<file path="config.mk">
export PLATFORM = ihp-sg13g2
export DESIGN_NAME = popcount_stream
export DESIGN_NICKNAME = d
export VERILOG_FILES = /design/src/rtl/popcount_stream.sv
export SDC_FILE = /design/constraint.sdc
export NUM_CORES = 1
export LEC_CHECK = 0
export BUFFER_PORTS_ARGS = -buffer_cell sg13g2_buf_2
export CORE_ASPECT_RATIO = 1.1
export CORE_MARGIN = 24
export CORE_UTILIZATION = 47
export CTS_CLUSTER_DIAMETER = 60
export DETAILED_ROUTE_END_ITERATION = 6
export PLACE_DENSITY = 0.67
export RECOVER_POWER = 100
export SYNTH_ARGS = -nofsm -noshare
export SYNTH_HDL_FRONTEND = slang
export SYNTH_SLANG_ARGS = --single-unit
</file>
<file path="constraint.sdc">
create_clock -name clk -period 3.64 [get_ports clk]
set_input_delay 0.182 -clock clk [delete_from_list [all_inputs] [get_ports clk]]
set_output_delay 0.182 -clock clk [all_outputs]
set_load 0.01 [all_outputs]
</file>
<file path="src/rtl/popcount_stream.sv">
`default_nettype none
// ============================================================================
// Module      : popcount_stream
// Description : Handshaked ones/zeros counter. Counts one CHUNK_W slice of a
//               DATA_W word per cycle and keeps a saturating running total
//               across a group of words closed by a last flag.
// Revision    : 1.0 - initial release
// ============================================================================
module popcount_stream #(
  parameter int DATA_W  = 32,
  parameter int CHUNK_W = 8,
  parameter int CNT_W   = $clog2(DATA_W + 1),
  parameter int ACC_W   = 16
) (
  input  logic              clk,
  input  logic              rst_n,
  input  logic              in_valid,
  output logic              in_ready,
  input  logic [DATA_W-1:0] in_data,
  input  logic              in_mode,
  input  logic              in_last,
  output logic              out_valid,
  input  logic              out_ready,
  output logic [CNT_W-1:0]  out_count,
  output logic [ACC_W-1:0]  out_total,
  output logic              out_sat
);

  localparam int NCH   = DATA_W / CHUNK_W;
  localparam int IDX_W = (NCH > 1) ? $clog2(NCH) : 1;
  // One spare bit over the wider operand so the accumulator sum never wraps
  localparam int SUM_W = ((ACC_W > CNT_W) ? ACC_W : CNT_W) + 1;

  localparam logic [1:0] IDLE = 2'd0;
  localparam logic [1:0] BUSY = 2'd1;
  localparam logic [1:0] DONE = 2'd2;

  logic [1:0]        state;
  logic [DATA_W-1:0] word_q;     // shifts right one chunk per BUSY cycle
  logic              last_q;
  logic [CNT_W-1:0]  partial;
  logic [IDX_W-1:0]  idx;
  logic [ACC_W-1:0]  acc;
  logic              sat;        // internal sticky flag, cleared at group end

  logic [CNT_W-1:0]  chunk_ones;
  logic [CNT_W-1:0]  partial_next;
  logic [SUM_W-1:0]  acc_sum;
  logic              clip;
  logic [ACC_W-1:0]  acc_next;
  logic              last_chunk;

  assign in_ready  = (state == IDLE) & rst_n;
  assign out_valid = (state == DONE);

  // Popcount of the chunk currently sitting in the low bits of the word
  always_comb begin
    chunk_ones = '0;
    for (int i = 0; i < CHUNK_W; i++) begin
      chunk_ones = chunk_ones + CNT_W'(word_q[i]);
    end
  end

  // Next partial count and clipped running total for the final chunk
  always_comb begin
    partial_next = partial + chunk_ones;
    acc_sum      = SUM_W'(acc) + SUM_W'(partial_next);
    clip         = (acc_sum > SUM_W'({ACC_W{1'b1}}));
    acc_next     = clip ? {ACC_W{1'b1}} : acc_sum[ACC_W-1:0];
    last_chunk   = (idx == IDX_W'(NCH - 1));
  end

  // Control FSM, datapath registers and held outputs
  always_ff @(posedge clk or negedge rst_n) begin
    if (!rst_n) begin
      state     <= IDLE;
      word_q    <= '0;
      last_q    <= 1'b0;
      partial   <= '0;
      idx       <= '0;
      acc       <= '0;
      sat       <= 1'b0;
      out_count <= '0;
      out_total <= '0;
      out_sat   <= 1'b0;
    end else begin
      case (state)
        IDLE: begin
          if (in_valid) begin
            // Zero counting is done by counting ones of the inverted word
            word_q  <= in_mode ? ~in_data : in_data;
            last_q  <= in_last;
            partial <= '0;
            idx     <= '0;
            state   <= BUSY;
          end
        end
        BUSY: begin
          partial <= partial_next;
          word_q  <= word_q >> CHUNK_W;
          idx     <= idx + IDX_W'(1);
          if (last_chunk) begin
            out_count <= partial_next;
            acc       <= acc_next;
            out_total <= acc_next;
            sat       <= sat | clip;
            out_sat   <= sat | clip;
            state     <= DONE;
          end
        end
        DONE: begin
          if (out_ready) begin
            state <= IDLE;
            // Group closes: clear internal state, displayed values stay
            if (last_q) begin
              acc <= '0;
              sat <= 1'b0;
            end
          end
        end
        default: state <= IDLE;
      endcase
    end
  end

endmodule
`default_nettype wire

</file>
### Word level (Yosys, flattened, before mapping)

Cells that the tools add are included.

* register bits: 83
* bits in latches: 0
* RAM bits: 0
* ROM bits: 0
* input port bits: 38
* output and inout port bits: 25
* word-level logic and storage cells: 59
* memories kept: 0

* add/subtract/negate cells: 10
* multipliers: 0
* divide/modulo/power cells: 0
* $lt $le $gt $ge: 1
* eq/ne operators: 7
* shift operators: 0
* multiplexer cells: 20
* bitwise gates (word level): 3
* reduce and logical (&&, ||, !) cells: 8

Operator list (count)
* 16-bit two-way mux: 4
* 32-bit two-way mux: 2
* 32-bit case mux with 2 select lines: 1
* 32-bit NOT: 1
* 16-bit case mux with 2 select lines: 1
* 16-bit by 6-bit adder with 17-bit output: 1
* 17-bit by 16-bit > comparator with 1-bit output (second input constant): 1
* 6-bit by 1-bit adder with 6-bit output: 2
* 6-bit case mux with 2 select lines: 1
* 2-bit two-way mux: 4
* 5-bit by 1-bit adder with 6-bit output: 1
* 6-bit adder: 1
* 6-bit two-way mux: 1
* 2-bit case mux with 3 select lines: 1
* 2-bit AND reduction: 3
* 4-bit by 1-bit adder with 5-bit output: 1
* 3-bit by 1-bit adder with 4-bit output: 1
* 2-bit equality test (second input constant): 2
* 2-bit by 1-bit != test with 1-bit output (second input constant): 2
* 2-bit != test (second input constant): 2
* 2-bit case mux with 2 select lines: 1
* 4-bit AND reduction: 1
* 2-bit nonzero test: 2
* 2-bit by 1-bit adder with 3-bit output: 1
* other kinds (9): 11

### Logic depth before layout (Yosys ltp)

Gate-level depths: netlist of the first run.

* word-level depth: 13
* depth in mapped cells: 19
* mapped depth without buffers: 13

### Worst setup path after synthesis of the first run

OpenSTA, ideal clock, no wires.

* kind: reg2reg
* start: register word_q[0]
* end: register acc[15]
* setup time: 126 ps
* arrival: 2469 ps
* required time: 3514 ps
* slack: 1045 ps
* cell stages (with the launch flop): 19
* path buffers: 5
* clock period less this slack: 2595 ps
* cell sequence: dfrbpq_1 -> buf_16 -> xnor2_1 -> xnor2_1 -> mux2_2 -> a221oi_1 -> and4_1 -> buf_2 -> mux2_1 -> a221oi_1 -> nand2_1 -> nand4_1 -> and4_1 -> buf_8 -> a21o_2 -> buf_8 -> buf_16 -> nand4_1 -> a21oi_1

* word-level cells in the longest chain between the ends: 13

Ends and longest elaborated chain
* start, declared: RTL line 39 `logic [DATA_W-1:0] word_q;`
* start signal, assigned: RTL line 91 `word_q <= in_mode ? ~in_data : in_data;`
* start signal, assigned: RTL line 100 `word_q <= word_q >> CHUNK_W;`
* 1-bit by 1-bit adder with 2-bit output (*): RTL line 60 `chunk_ones = chunk_ones + CNT_W'(word_q[i]);`
* 2-bit by 1-bit adder with 3-bit output (*): RTL line 60
* 3-bit by 1-bit adder with 4-bit output (*): RTL line 60
* 4-bit by 1-bit adder with 5-bit output (*): RTL line 60
* 5-bit by 1-bit adder with 6-bit output (*): RTL line 60
* 6-bit by 1-bit adder with 6-bit output (*) (2 in a row): RTL line 60
* 6-bit adder (*): RTL line 66 `partial_next = partial + chunk_ones;`
* 16-bit by 6-bit adder with 17-bit output (*): RTL line 67 `acc_sum = SUM_W'(acc) + SUM_W'(partial_next);`
* 17-bit by 16-bit > comparator with 1-bit output: RTL line 68 `clip = (acc_sum > SUM_W'({ACC_W{1'b1}}));`
* 16-bit two-way mux (*): RTL line 69 `acc_next = clip ? {ACC_W{1'b1}} : acc_sum[ACC_W-1:0];`
* 16-bit two-way mux (*): RTL line 102 `if (last_chunk) begin`
* 16-bit case mux with 2 select lines (*): RTL line 87 `case (state)`
* end signal, assigned: RTL line 104 `acc <= acc_next;`
* end, declared: RTL line 43 `logic [ACC_W-1:0] acc;`

Mark *: on every way between the ends. The rest lies on a longest branch, timed or not. The select of a mux whose other input is x is not followed.
A chain may end at the register's enable or synchronous reset.

### Worst setup path after layout of the first run

* start: register word_q[3]
* end: register out_total[8]

* word-level cells in the longest chain between the ends: 9

Ends and longest elaborated chain
* 3-bit by 1-bit adder with 4-bit output (*): RTL line 60
* 4-bit by 1-bit adder with 5-bit output (*): RTL line 60
* 5-bit by 1-bit adder with 6-bit output (*): RTL line 60
* 6-bit by 1-bit adder with 6-bit output (*) (2 in a row): RTL line 60
* 6-bit adder (*): RTL line 66
* 16-bit by 6-bit adder with 17-bit output (*): RTL line 67
* 17-bit by 16-bit > comparator with 1-bit output: RTL line 68
* 16-bit two-way mux (*): RTL line 69
* end signal, assigned: RTL line 105 `out_total <= acc_next;`
* end, declared: RTL line 25 `output logic [ACC_W-1:0] out_total,`

Mark *: on every way between the ends. The rest lies on a longest branch, timed or not.

==> reports/results.ini, run 1 <==
[global_routing]
grt_usage=0.0668
grt_max_degree=17
grt_antenna_before_repair=0
grt_pass1_wl_um=29400
overflow=0
grt_pass1_vias=4942

[sta]
drv_slew=0
max_freq_mhz=304
tns_ns=0
finClkSkew_ns=0.00627
hold_violations=0
drv_fanout=1
rsz0062_at_grt=false
slew_headroom=0.842
min_period_over_period=0.904
setup_ws_ns=0.349
tightest_slew_ns=0.396
finalSetupViolations=0
fin_crit_ns=3.29

[setup_path]
crit_chain=buf_1 -> and2_1 -> a221oi_1 -> nand4_1 -> xnor2_1 -> buf_1 -> nand2_1 -> a221oi_1 -> o21ai_1 -> nand3_1 -> xor2_1 -> a21oi_1 -> a22oi_1 -> nor2_1 -> a221oi_1
required_ns=3.78
cp.arrival_ns=3.43
critPathCaptureType=flop
path_max_fanout=8
max_stage_delay_ns=0.36
critPathSlowestCell=xor2_1
cp-start-kind=flop
critPathMostFrequentCell=a221oi_1
critical_path_class=reg2reg

[clock_tree]
ctsResizeCount=0
clock_path_buffers=2
clk_latency_ns=0.29
hold_buffers=0
clkSlewWorstSetupHoldPaths_ns=0.03
tritoncts=done
cts_made_buffers=17
cts.htree.levels=4
cts_setup_buffers=0
clock-sinks=83
root_buffer=buf_8

[final_layout]
antenna_cells=0
n_fill_cell=1163
final_cell_mix=buf_1 (84), dfrbpq_1 (83), inv_1 (74)
nets=779
seq_area_um2=4070
final_cell_area_um2=10900
drive_above_1_share=0.0798
layout_commonest_cell=buf_1
final_core_util=0.537
multi_input_area_um2=4750
area_growth_pct=11.1

[place]
place_hpwl_um=14200
post-place-ws_ns=0.447
io_buffers=62
placed_cell_area_um2=10200
gp_congestion=0.539

[min_path]
hp-class=in2reg

[drt]
vias_per_cell=6.24
drc=0
finalWirelength_um=18100
wl_per_cell_um=24.0
drtIter0Drc=390
first_pass_iters=5
routed-via-count=4690
metal3_length_um=8050
wl_metal4_um=552
ant_nets=0
wl_metal2_um=9470

[synthesis]
syn_area_um2=9820
syn_area_per_cell_um2=14.9
synth_ff_type=dfrbpq_1
ys_types=37
netlist_top_cells_area=dfrbpq_1 (41%), xnor2_1 (6.8%), a22oi_1 (4.5%)
syn_nets=697
synth_top_cell_area_share=0.414
yosys_warnings=1
ys_ff_latch=83
synthCells=659
ys_seq_area_frac=0.414
yosysTopAreaCell=dfrbpq_1

[floorplan]
rows=39
nWellTaps=0
io_pins=63
die_w_um=186
die_h_um=200
start_util=0.484
die_area_um2=37100
core_area_um2=20300

[outcome]
status=finished with violations
violations=fanout limit

[flow_run]
cap_violations=0

[metal layers]
metal / GRT usage / part of all wire / up-vias
Metal5: 0 / 0 / -
Metal4: 0.00182 / 0.031 / 0
Metal3: 0.106 / 0.45 / 93
Metal2: 0.166 / 0.52 / 2108
Metal1: - / - / 2489
[per-stage QoR]
step	instances	hold slack [ns]
after floorplan	659	0.263
after global placement	722	0.272
after detailed placement	722	0.277
after CTS	752	0.0389
after global routing	752	0.0272
final	752	0.0453
[cell usage after synthesis, types with 14 or more instances]
library cell   n
dfrbpq_1      83
inv_1         61
nor2_1        54
nand2_1       52
o21ai_1       46
xnor2_1       46
buf_1         42
a22oi_1       41
a21oi_1       35
nor3_1        28
nand3_1       25
a21o_1        17
and2_1        17
a221oi_1      14
mux2_1        14
[sequential cells by signal, indices dropped and copies added (netlist names)]
register / flops
sat: 1
state: 2
out_total: 16
out_sat: 1
word_q: 32
idx: 2
out_count: 6
last_q: 1
partial: 6
acc: 16
[cells by family (layout without fill, tap and decap cells)]
family,count (synthesis),after routing,synth area share
XOR/XNOR,59,59,0.0872
AO/OA/AOI/OAI,158,158,0.170
AND/OR/NAND/NOR,225,225,0.201
multiplexers,15,15,0.0279
buffers and inverters,119,212,0.100
flip-flops,83,83,0.414
[worst paths after layout]
kind	cells past startpoint	from	endpoint	slack (ns)
max	15	word_q[3]$_DFFE_PN0P_	out_total[8]$_DFFE_PN0P_	0.35
min	2	out_ready	state[1]$_DFFE_PN0P_	0.05
max reg2reg	15	word_q[3]$_DFFE_PN0P_	out_total[8]$_DFFE_PN0P_	0.35
min reg2reg	2	out_count[3]$_DFFE_PN0P_	out_count[3]$_DFFE_PN0P_	0.28
max in group asynchronous	6	rst_n	out_total[0]$_DFFE_PN0P_	2.24
min in group asynchronous	1	rst_n	word_q[24]$_DFFE_PN0P_	0.16
[area by class of cell]
cell class,count,area share
clock buffer,17,0.0687
clock inverter,13,0.00648
sequential,83,0.373
timing repair buffer,121,0.0866
inverter,61,0.0304
multi-input combinational,457,0.435
[worst max-delay path: cells and delay by family (launching register included)]
family / cells / cell delay [ns]
flip-flops: 1 / 0.20
AO/OA/AOI/OAI: 6 / 1.24
AND/OR/NAND/NOR: 5 / 0.80
XOR/XNOR: 2 / 0.56
buffers and inverters: 2 / 0.33
Power of run 1 is not shown: default switching activity piles up to over one toggle a cycle in this logic, so the estimate is an artifact.
==> run 2: changes to the inputs <==
--- a/config.mk
+++ b/config.mk
@@ -7,7 +7,6 @@
 export LEC_CHECK = 0
 export BUFFER_PORTS_ARGS = -buffer_cell sg13g2_buf_2
 export CORE_ASPECT_RATIO = 1.1
-export CORE_MARGIN = 24
 export CORE_UTILIZATION = 47
 export CTS_CLUSTER_DIAMETER = 60
 export DETAILED_ROUTE_END_ITERATION = 6
==> reports/results.ini, run 2 (synthesis results as in run 1) <==
[final_layout]
area_growth_pct=11.1  ; unchanged
drive_above_1_share=0.0798  ; unchanged
final_cells=752  ; unchanged
antenna_cells=0  ; unchanged
final_core_util=0.539  ; was 0.537
n_fill_cell=1164  ; was 1163
nets=779  ; unchanged
regMostFlops=word_q  ; unchanged
final_cell_mix=buf_1 (85), dfrbpq_1 (83), inv_1 (74)  ; was buf_1 (84), dfrbpq_1 (83), inv_1 (74)
largest_register_ff_count=32  ; unchanged
layout_commonest_cell=buf_1  ; unchanged
largest_registers=word_q (32), acc (16), out_total (16)  ; unchanged

[setup_path]
critPathCaptureType=flop  ; unchanged
r2r.worst_path.cells=16  ; was 15
ff2ff_setup_slack_ns=0.39  ; was 0.35 ns
cp.arrival_ns=3.43  ; about the same
critPathBufInv=3  ; was 2
r2r-end=out_total[13]$_DFFE_PN0P_  ; was out_total[8]$_DFFE_PN0P_
required_ns=3.82  ; was 3.78 ns
reg2reg_from=word_q[3]$_DFFE_PN0P_  ; unchanged
critical_path.top_delay_family=compound AO/OA/AOI/OAI gates  ; unchanged
max_stage_delay_ns=0.33  ; was 0.36 ns
path_max_fanout=8  ; unchanged
crit_chain=buf_1 -> and2_1 -> a221oi_1 -> nand4_1 -> xnor2_1 -> buf_1 -> nand2_1 -> a221oi_1 -> o21ai_1 -> nand3_1 -> xor2_1 -> a21oi_1 -> a21o_2 -> buf_1 -> a221oi_1 -> a21o_1  ; was buf_1 -> and2_1 -> a221oi_1 -> nand4_1 -> xnor2_1 -> buf_1 -> nand2_1 -> a221oi_1 -> o21ai_1 -> nand3_1 -> xor2_1 -> a21oi_1 -> a22oi_1 -> nor2_1 -> a221oi_1
cp-start-kind=flop  ; unchanged
critical_path_class=reg2reg  ; unchanged
critPathSlowestCell=xor2_1  ; unchanged

[clock_tree]
clk_latency_ns=0.30  ; was 0.29 ns
clock_path_buffers=2  ; unchanged
hold_buffers=0  ; unchanged
cts.htree.levels=4  ; unchanged
root_buffer=buf_8  ; unchanged
ctsResizeCount=0  ; unchanged
clock-sinks=83  ; unchanged
cts_made_buffers=17  ; unchanged
cts_setup_buffers=0  ; unchanged
clkSlewWorstSetupHoldPaths_ns=0.03  ; about the same
tritoncts=done  ; unchanged

[sta]
tightest_slew_ns=0.391  ; was 0.396 ns
min_period_over_period=0.893  ; was 0.904
rsz0062_at_grt=false  ; unchanged
tns_ns=0  ; unchanged
drv_slew=0  ; unchanged
finalSetupViolations=0  ; unchanged
fin_crit_ns=3.25  ; was 3.29 ns
drv_fanout=1  ; unchanged
slew_headroom=0.844  ; was 0.842
finClkSkew_ns=0.00784  ; was 0.00627 ns
max_freq_mhz=308  ; was 304 MHz
hold_violations=0  ; unchanged

[drt]
metal3_length_um=7880  ; was 8050 um
drc=0  ; unchanged
ant_nets=0  ; unchanged
finalWirelength_um=17600  ; was 18100 um
first_pass_iters=4  ; was 5
wl_metal2_um=9280  ; was 9470 um
wl_per_cell_um=23.4  ; was 24.0 um
vias_per_cell=6.36  ; was 6.24
drtIter0Drc=250  ; was 390
wl_metal4_um=402  ; was 552 um
routed-via-count=4781  ; was 4690

[min_path]
hold_depth=2  ; unchanged
hp-class=in2reg  ; unchanged
hp-start=out_ready  ; unchanged
min_to=state[1]$_DFFE_PN0P_  ; unchanged

[global_routing]
grt_pass1_wl_um=29100  ; was 29400 um
grt_antenna_before_repair=0  ; unchanged
grt_pass1_vias=4895  ; was 4942
grt_max_degree=17  ; unchanged
grt_usage=0.0760  ; was 0.0668
overflow=0  ; unchanged

[floorplan]
rows=39  ; unchanged
io_pins=63  ; unchanged
die_area_um2=32300  ; was 37100 um2
die_w_um=173  ; was 186 um
die_h_um=187  ; was 200 um
core_area_um2=20200  ; was 20300 um2
nWellTaps=0  ; unchanged
start_util=0.485  ; was 0.484

[outcome]
violations=fanout limit  ; unchanged
status=finished with violations  ; unchanged

[place]
gp_congestion=0.539  ; about the same
place_inst=722  ; unchanged
io_buffers=62  ; unchanged
place_hpwl_um=13600  ; was 14200 um

[flow_run]
cap_violations=0  ; unchanged

run 2: cell count changes in the layout (fill, tap and decap cells not counted):
| cell | change |
|---|---|
| a21o_2 | +1 |
| a21o_1 | -1 |
| buf_2 | -1 |
| buf_1 | +1 |
run 2: worst max-delay path by stage:
stage / depth (start not counted) / slack (ns) / from / endpoint
3_5_place_dp: 16 / 0.48 / word_q[3]$_DFFE_PN0P_ / out_total[13]$_DFFE_PN0P_
2_1_floorplan: 18 / 1.04 / word_q[0]$_DFFE_PN0P_ / acc[15]$_DFFE_PN0P_
3_3_place_gp: 16 / 0.60 / word_q[3]$_DFFE_PN0P_ / out_total[13]$_DFFE_PN0P_
4_1_cts: 16 / 0.48 / word_q[3]$_DFFE_PN0P_ / out_total[13]$_DFFE_PN0P_
5_1_grt: 16 / 0.10 / word_q[3]$_DFFE_PN0P_ / out_total[9]$_DFFE_PN0P_
6_report: 16 / 0.39 / word_q[3]$_DFFE_PN0P_ / out_total[13]$_DFFE_PN0P_
run 2: area by class of cell:
type,count,area (um2),area share
clock inverters,13,70.8,0.00648
flip-flops and latches,83,4070,0.373
multi-input cells,457,4750,0.435
repair buffers,121,943,0.0865
clock buffers,17,749,0.0687
inverters,61,332,0.0304
run 2: per-stage QoR:
| step | setup slack, ns | cell area [um2] | hold slack [ns] |
|---|---|---|---|
| after floorplan | 1.04 | 9820 | 0.263 |
| after detailed placement | 0.481 | 10200 | 0.278 |
| final | 0.391 | 10900 | 0.0483 |
| after global placement | 0.603 | 10200 | 0.272 |
| after global routing | 0.100 | 10900 | 0.0318 |
| after CTS | 0.483 | 11000 | 0.0355 |
run 2: worst register-to-register path: cells and delay by family (launching register included):
family / cells / stage delay (ns)
DFF: 1 / 0.19
xor gates and xnor gates: 2 / 0.53
and+or+nand+nor: 4 / 0.60
AOI/OAI and AO/OA: 7 / 1.32
buffers and inverters: 3 / 0.51
run 2: per-layer routing:
layer,part of all wire,GRT usage,vias up
Metal2,0.53,0.199,2216
Metal3,0.45,0.116,74
Metal5,0.00011,0,-
Metal1,-,-,2489
Metal4,0.023,0,2
Power of run 2 is left out for the same reason.
==> run 3: changes to the inputs <==
--- a/config.mk
+++ b/config.mk
@@ -6,7 +6,8 @@
 export NUM_CORES = 1
 export LEC_CHECK = 0
 export BUFFER_PORTS_ARGS = -buffer_cell sg13g2_buf_2
-export CORE_ASPECT_RATIO = 1.1
+export CAP_MARGIN = 5
+export CORE_ASPECT_RATIO = 2
 export CORE_UTILIZATION = 47
 export CTS_CLUSTER_DIAMETER = 60
 export DETAILED_ROUTE_END_ITERATION = 6
==> reports/results.ini, run 3 (synthesis results as in run 1) <==
[outcome]
status=finished with violations  ; unchanged
violations=fanout limit  ; unchanged

[drt]
wl_per_cell_um=24.3  ; was 23.4 um
first_pass_iters=5  ; was 4
drtIter0Drc=376  ; was 250
routed-via-count=4963  ; was 4781
ant_nets=0  ; unchanged
vias_per_cell=6.56  ; was 6.36
drc=0  ; unchanged
finalWirelength_um=18300  ; was 17600 um

[floorplan]
nWellTaps=0  ; unchanged
die_w_um=137  ; was 173 um
die_area_um2=32900  ; was 32300 um2
start_util=0.482  ; was 0.485
core_area_um2=20400  ; was 20200 um2
io_pins=63  ; unchanged
rows=53  ; was 39
die_h_um=239  ; was 187 um

[setup_path]
critPathMostFrequentCell=a221oi_1
path_max_fanout=8  ; unchanged
critPathSlowestCell=o21ai_1  ; was xor2_1
crit_chain=buf_1 -> and2_1 -> a221oi_1 -> nand4_1 -> xnor2_1 -> o21ai_1 -> a221oi_1 -> o21ai_1 -> nand3_1 -> xor2_1 -> a21oi_2 -> a21o_2 -> buf_1 -> a221oi_1 -> a21o_1  ; was buf_1 -> and2_1 -> a221oi_1 -> nand4_1 -> xnor2_1 -> buf_1 -> nand2_1 -> a221oi_1 -> o21ai_1 -> nand3_1 -> xor2_1 -> a21oi_1 -> a21o_2 -> buf_1 -> a221oi_1 -> a21o_1
ff2ff_setup_slack_ns=0.34  ; was 0.39 ns
required_ns=3.82  ; about the same
critPathCaptureType=flop  ; unchanged
critical_path_class=reg2reg  ; unchanged
max_stage_delay_ns=0.37  ; was 0.33 ns
r2r.worst_path.cells=15  ; was 16
cp.arrival_ns=3.48  ; was 3.43 ns
cp-start-kind=flop  ; unchanged

[place]
post-place-ws_ns=0.421  ; was 0.481 ns
gp_congestion=0.523  ; was 0.539
place_hpwl_um=14800  ; was 13600 um
io_buffers=62  ; unchanged
place_inst=726  ; was 722

[sta]
fin_crit_ns=3.30  ; was 3.25 ns
finalSetupViolations=0  ; unchanged
setup_ws_ns=0.341  ; was 0.391 ns
slew_headroom=0.842  ; was 0.844
finClkSkew_ns=0.00936  ; was 0.00784 ns
rsz0062_at_grt=false  ; unchanged
tightest_slew_ns=0.397  ; was 0.391 ns
tns_ns=0  ; unchanged
min_period_over_period=0.906  ; was 0.893
max_freq_mhz=303  ; was 308 MHz
hold_violations=0  ; unchanged
drv_fanout=1  ; unchanged
drv_slew=0  ; unchanged

[final_layout]
largest_register_ff_count=32  ; unchanged
largest_registers=word_q (32), acc (16), out_total (16)  ; unchanged
layout_commonest_cell=buf_1  ; unchanged
area_growth_pct=11.3  ; was 11.1%
final_cell_mix=buf_1 (90), dfrbpq_1 (83), inv_1 (74)  ; was buf_1 (85), dfrbpq_1 (83), inv_1 (74)
final_cells=756  ; was 752
drive_above_1_share=0.0780  ; was 0.0798
n_fill_cell=1216  ; was 1164
final_core_util=0.536  ; was 0.539
multi_input_area_um2=4740  ; was 4750 um2
regMostFlops=word_q  ; unchanged
antenna_cells=0  ; unchanged
nets=783  ; was 779
seq_area_um2=4070  ; unchanged

[global_routing]
grt_pass1_vias=4709  ; was 4895
overflow=0  ; unchanged
grt_pass1_wl_um=29600  ; was 29100 um
grt_usage=0.0782  ; was 0.0760
grt_antenna_before_repair=0  ; unchanged
grt_max_degree=17  ; unchanged

[clock_tree]
hold_buffers=0  ; unchanged
ctsResizeCount=0  ; unchanged
root_buffer=buf_8  ; unchanged
clock_path_buffers=2  ; unchanged
cts.htree.levels=4  ; unchanged
tritoncts=done  ; unchanged
clock-sinks=83  ; unchanged
clkSlewWorstSetupHoldPaths_ns=0.03  ; about the same
cts_made_buffers=17  ; unchanged
clk_latency_ns=0.30  ; about the same
cts_setup_buffers=0  ; unchanged

[flow_run]
cap_violations=0  ; unchanged

[min_path]
hp-class=in2reg  ; unchanged
hold_depth=2  ; unchanged

==> run 3: cell type report <==
type / instances / area share
Multi-Input combinational cell: 457 / 0.434
Sequential cell: 83 / 0.372
Timing Repair Buffer: 125 / 0.0888
Clock buffer: 17 / 0.0685
Inverter: 61 / 0.0304
Clock inverter: 13 / 0.00647
==> run 3: per-layer routing <==
metal,GRT usage,wire (um),up-vias
Metal1,-,-,2505
Metal2,0.228,10500,2260
Metal3,0.0975,6770,198
Metal4,0.00464,1050,0
Metal5,0,0,-
==> run 3: worst paths after layout <==
kind / to / startpoint
setup / recovery: out_total[13]$_DFFE_PN0P_ / word_q[3]$_DFFE_PN0P_
hold / removal: state[1]$_DFFE_PN0P_ / out_ready
setup reg to reg: out_total[13]$_DFFE_PN0P_ / word_q[3]$_DFFE_PN0P_
hold reg to reg: out_total[11]$_DFFE_PN0P_ / out_total[11]$_DFFE_PN0P_
max in group asynchronous: out_total[12]$_DFFE_PN0P_ / rst_n
min in group asynchronous: word_q[7]$_DFFE_PN0P_ / rst_n
==> run 3: worst max-delay path: cells and delay by family, from the launching register on <==
family,cells,cell delay (ns)
buf+inv,2,0.27
xor+xnor,2,0.60
flops,1,0.20
compound gates,8,1.55
simple gates,3,0.55
==> run 3: metrics by stage <==
step	hold slack (ns)	area [um2]
finish	0.0455	10900
global route	0.0320	10900
CTS	0.0257	11000
detailed placement	0.278	10200
global placement	0.274	10200
floorplan	0.263	9820
Power of run 3 is left out for the same reason.
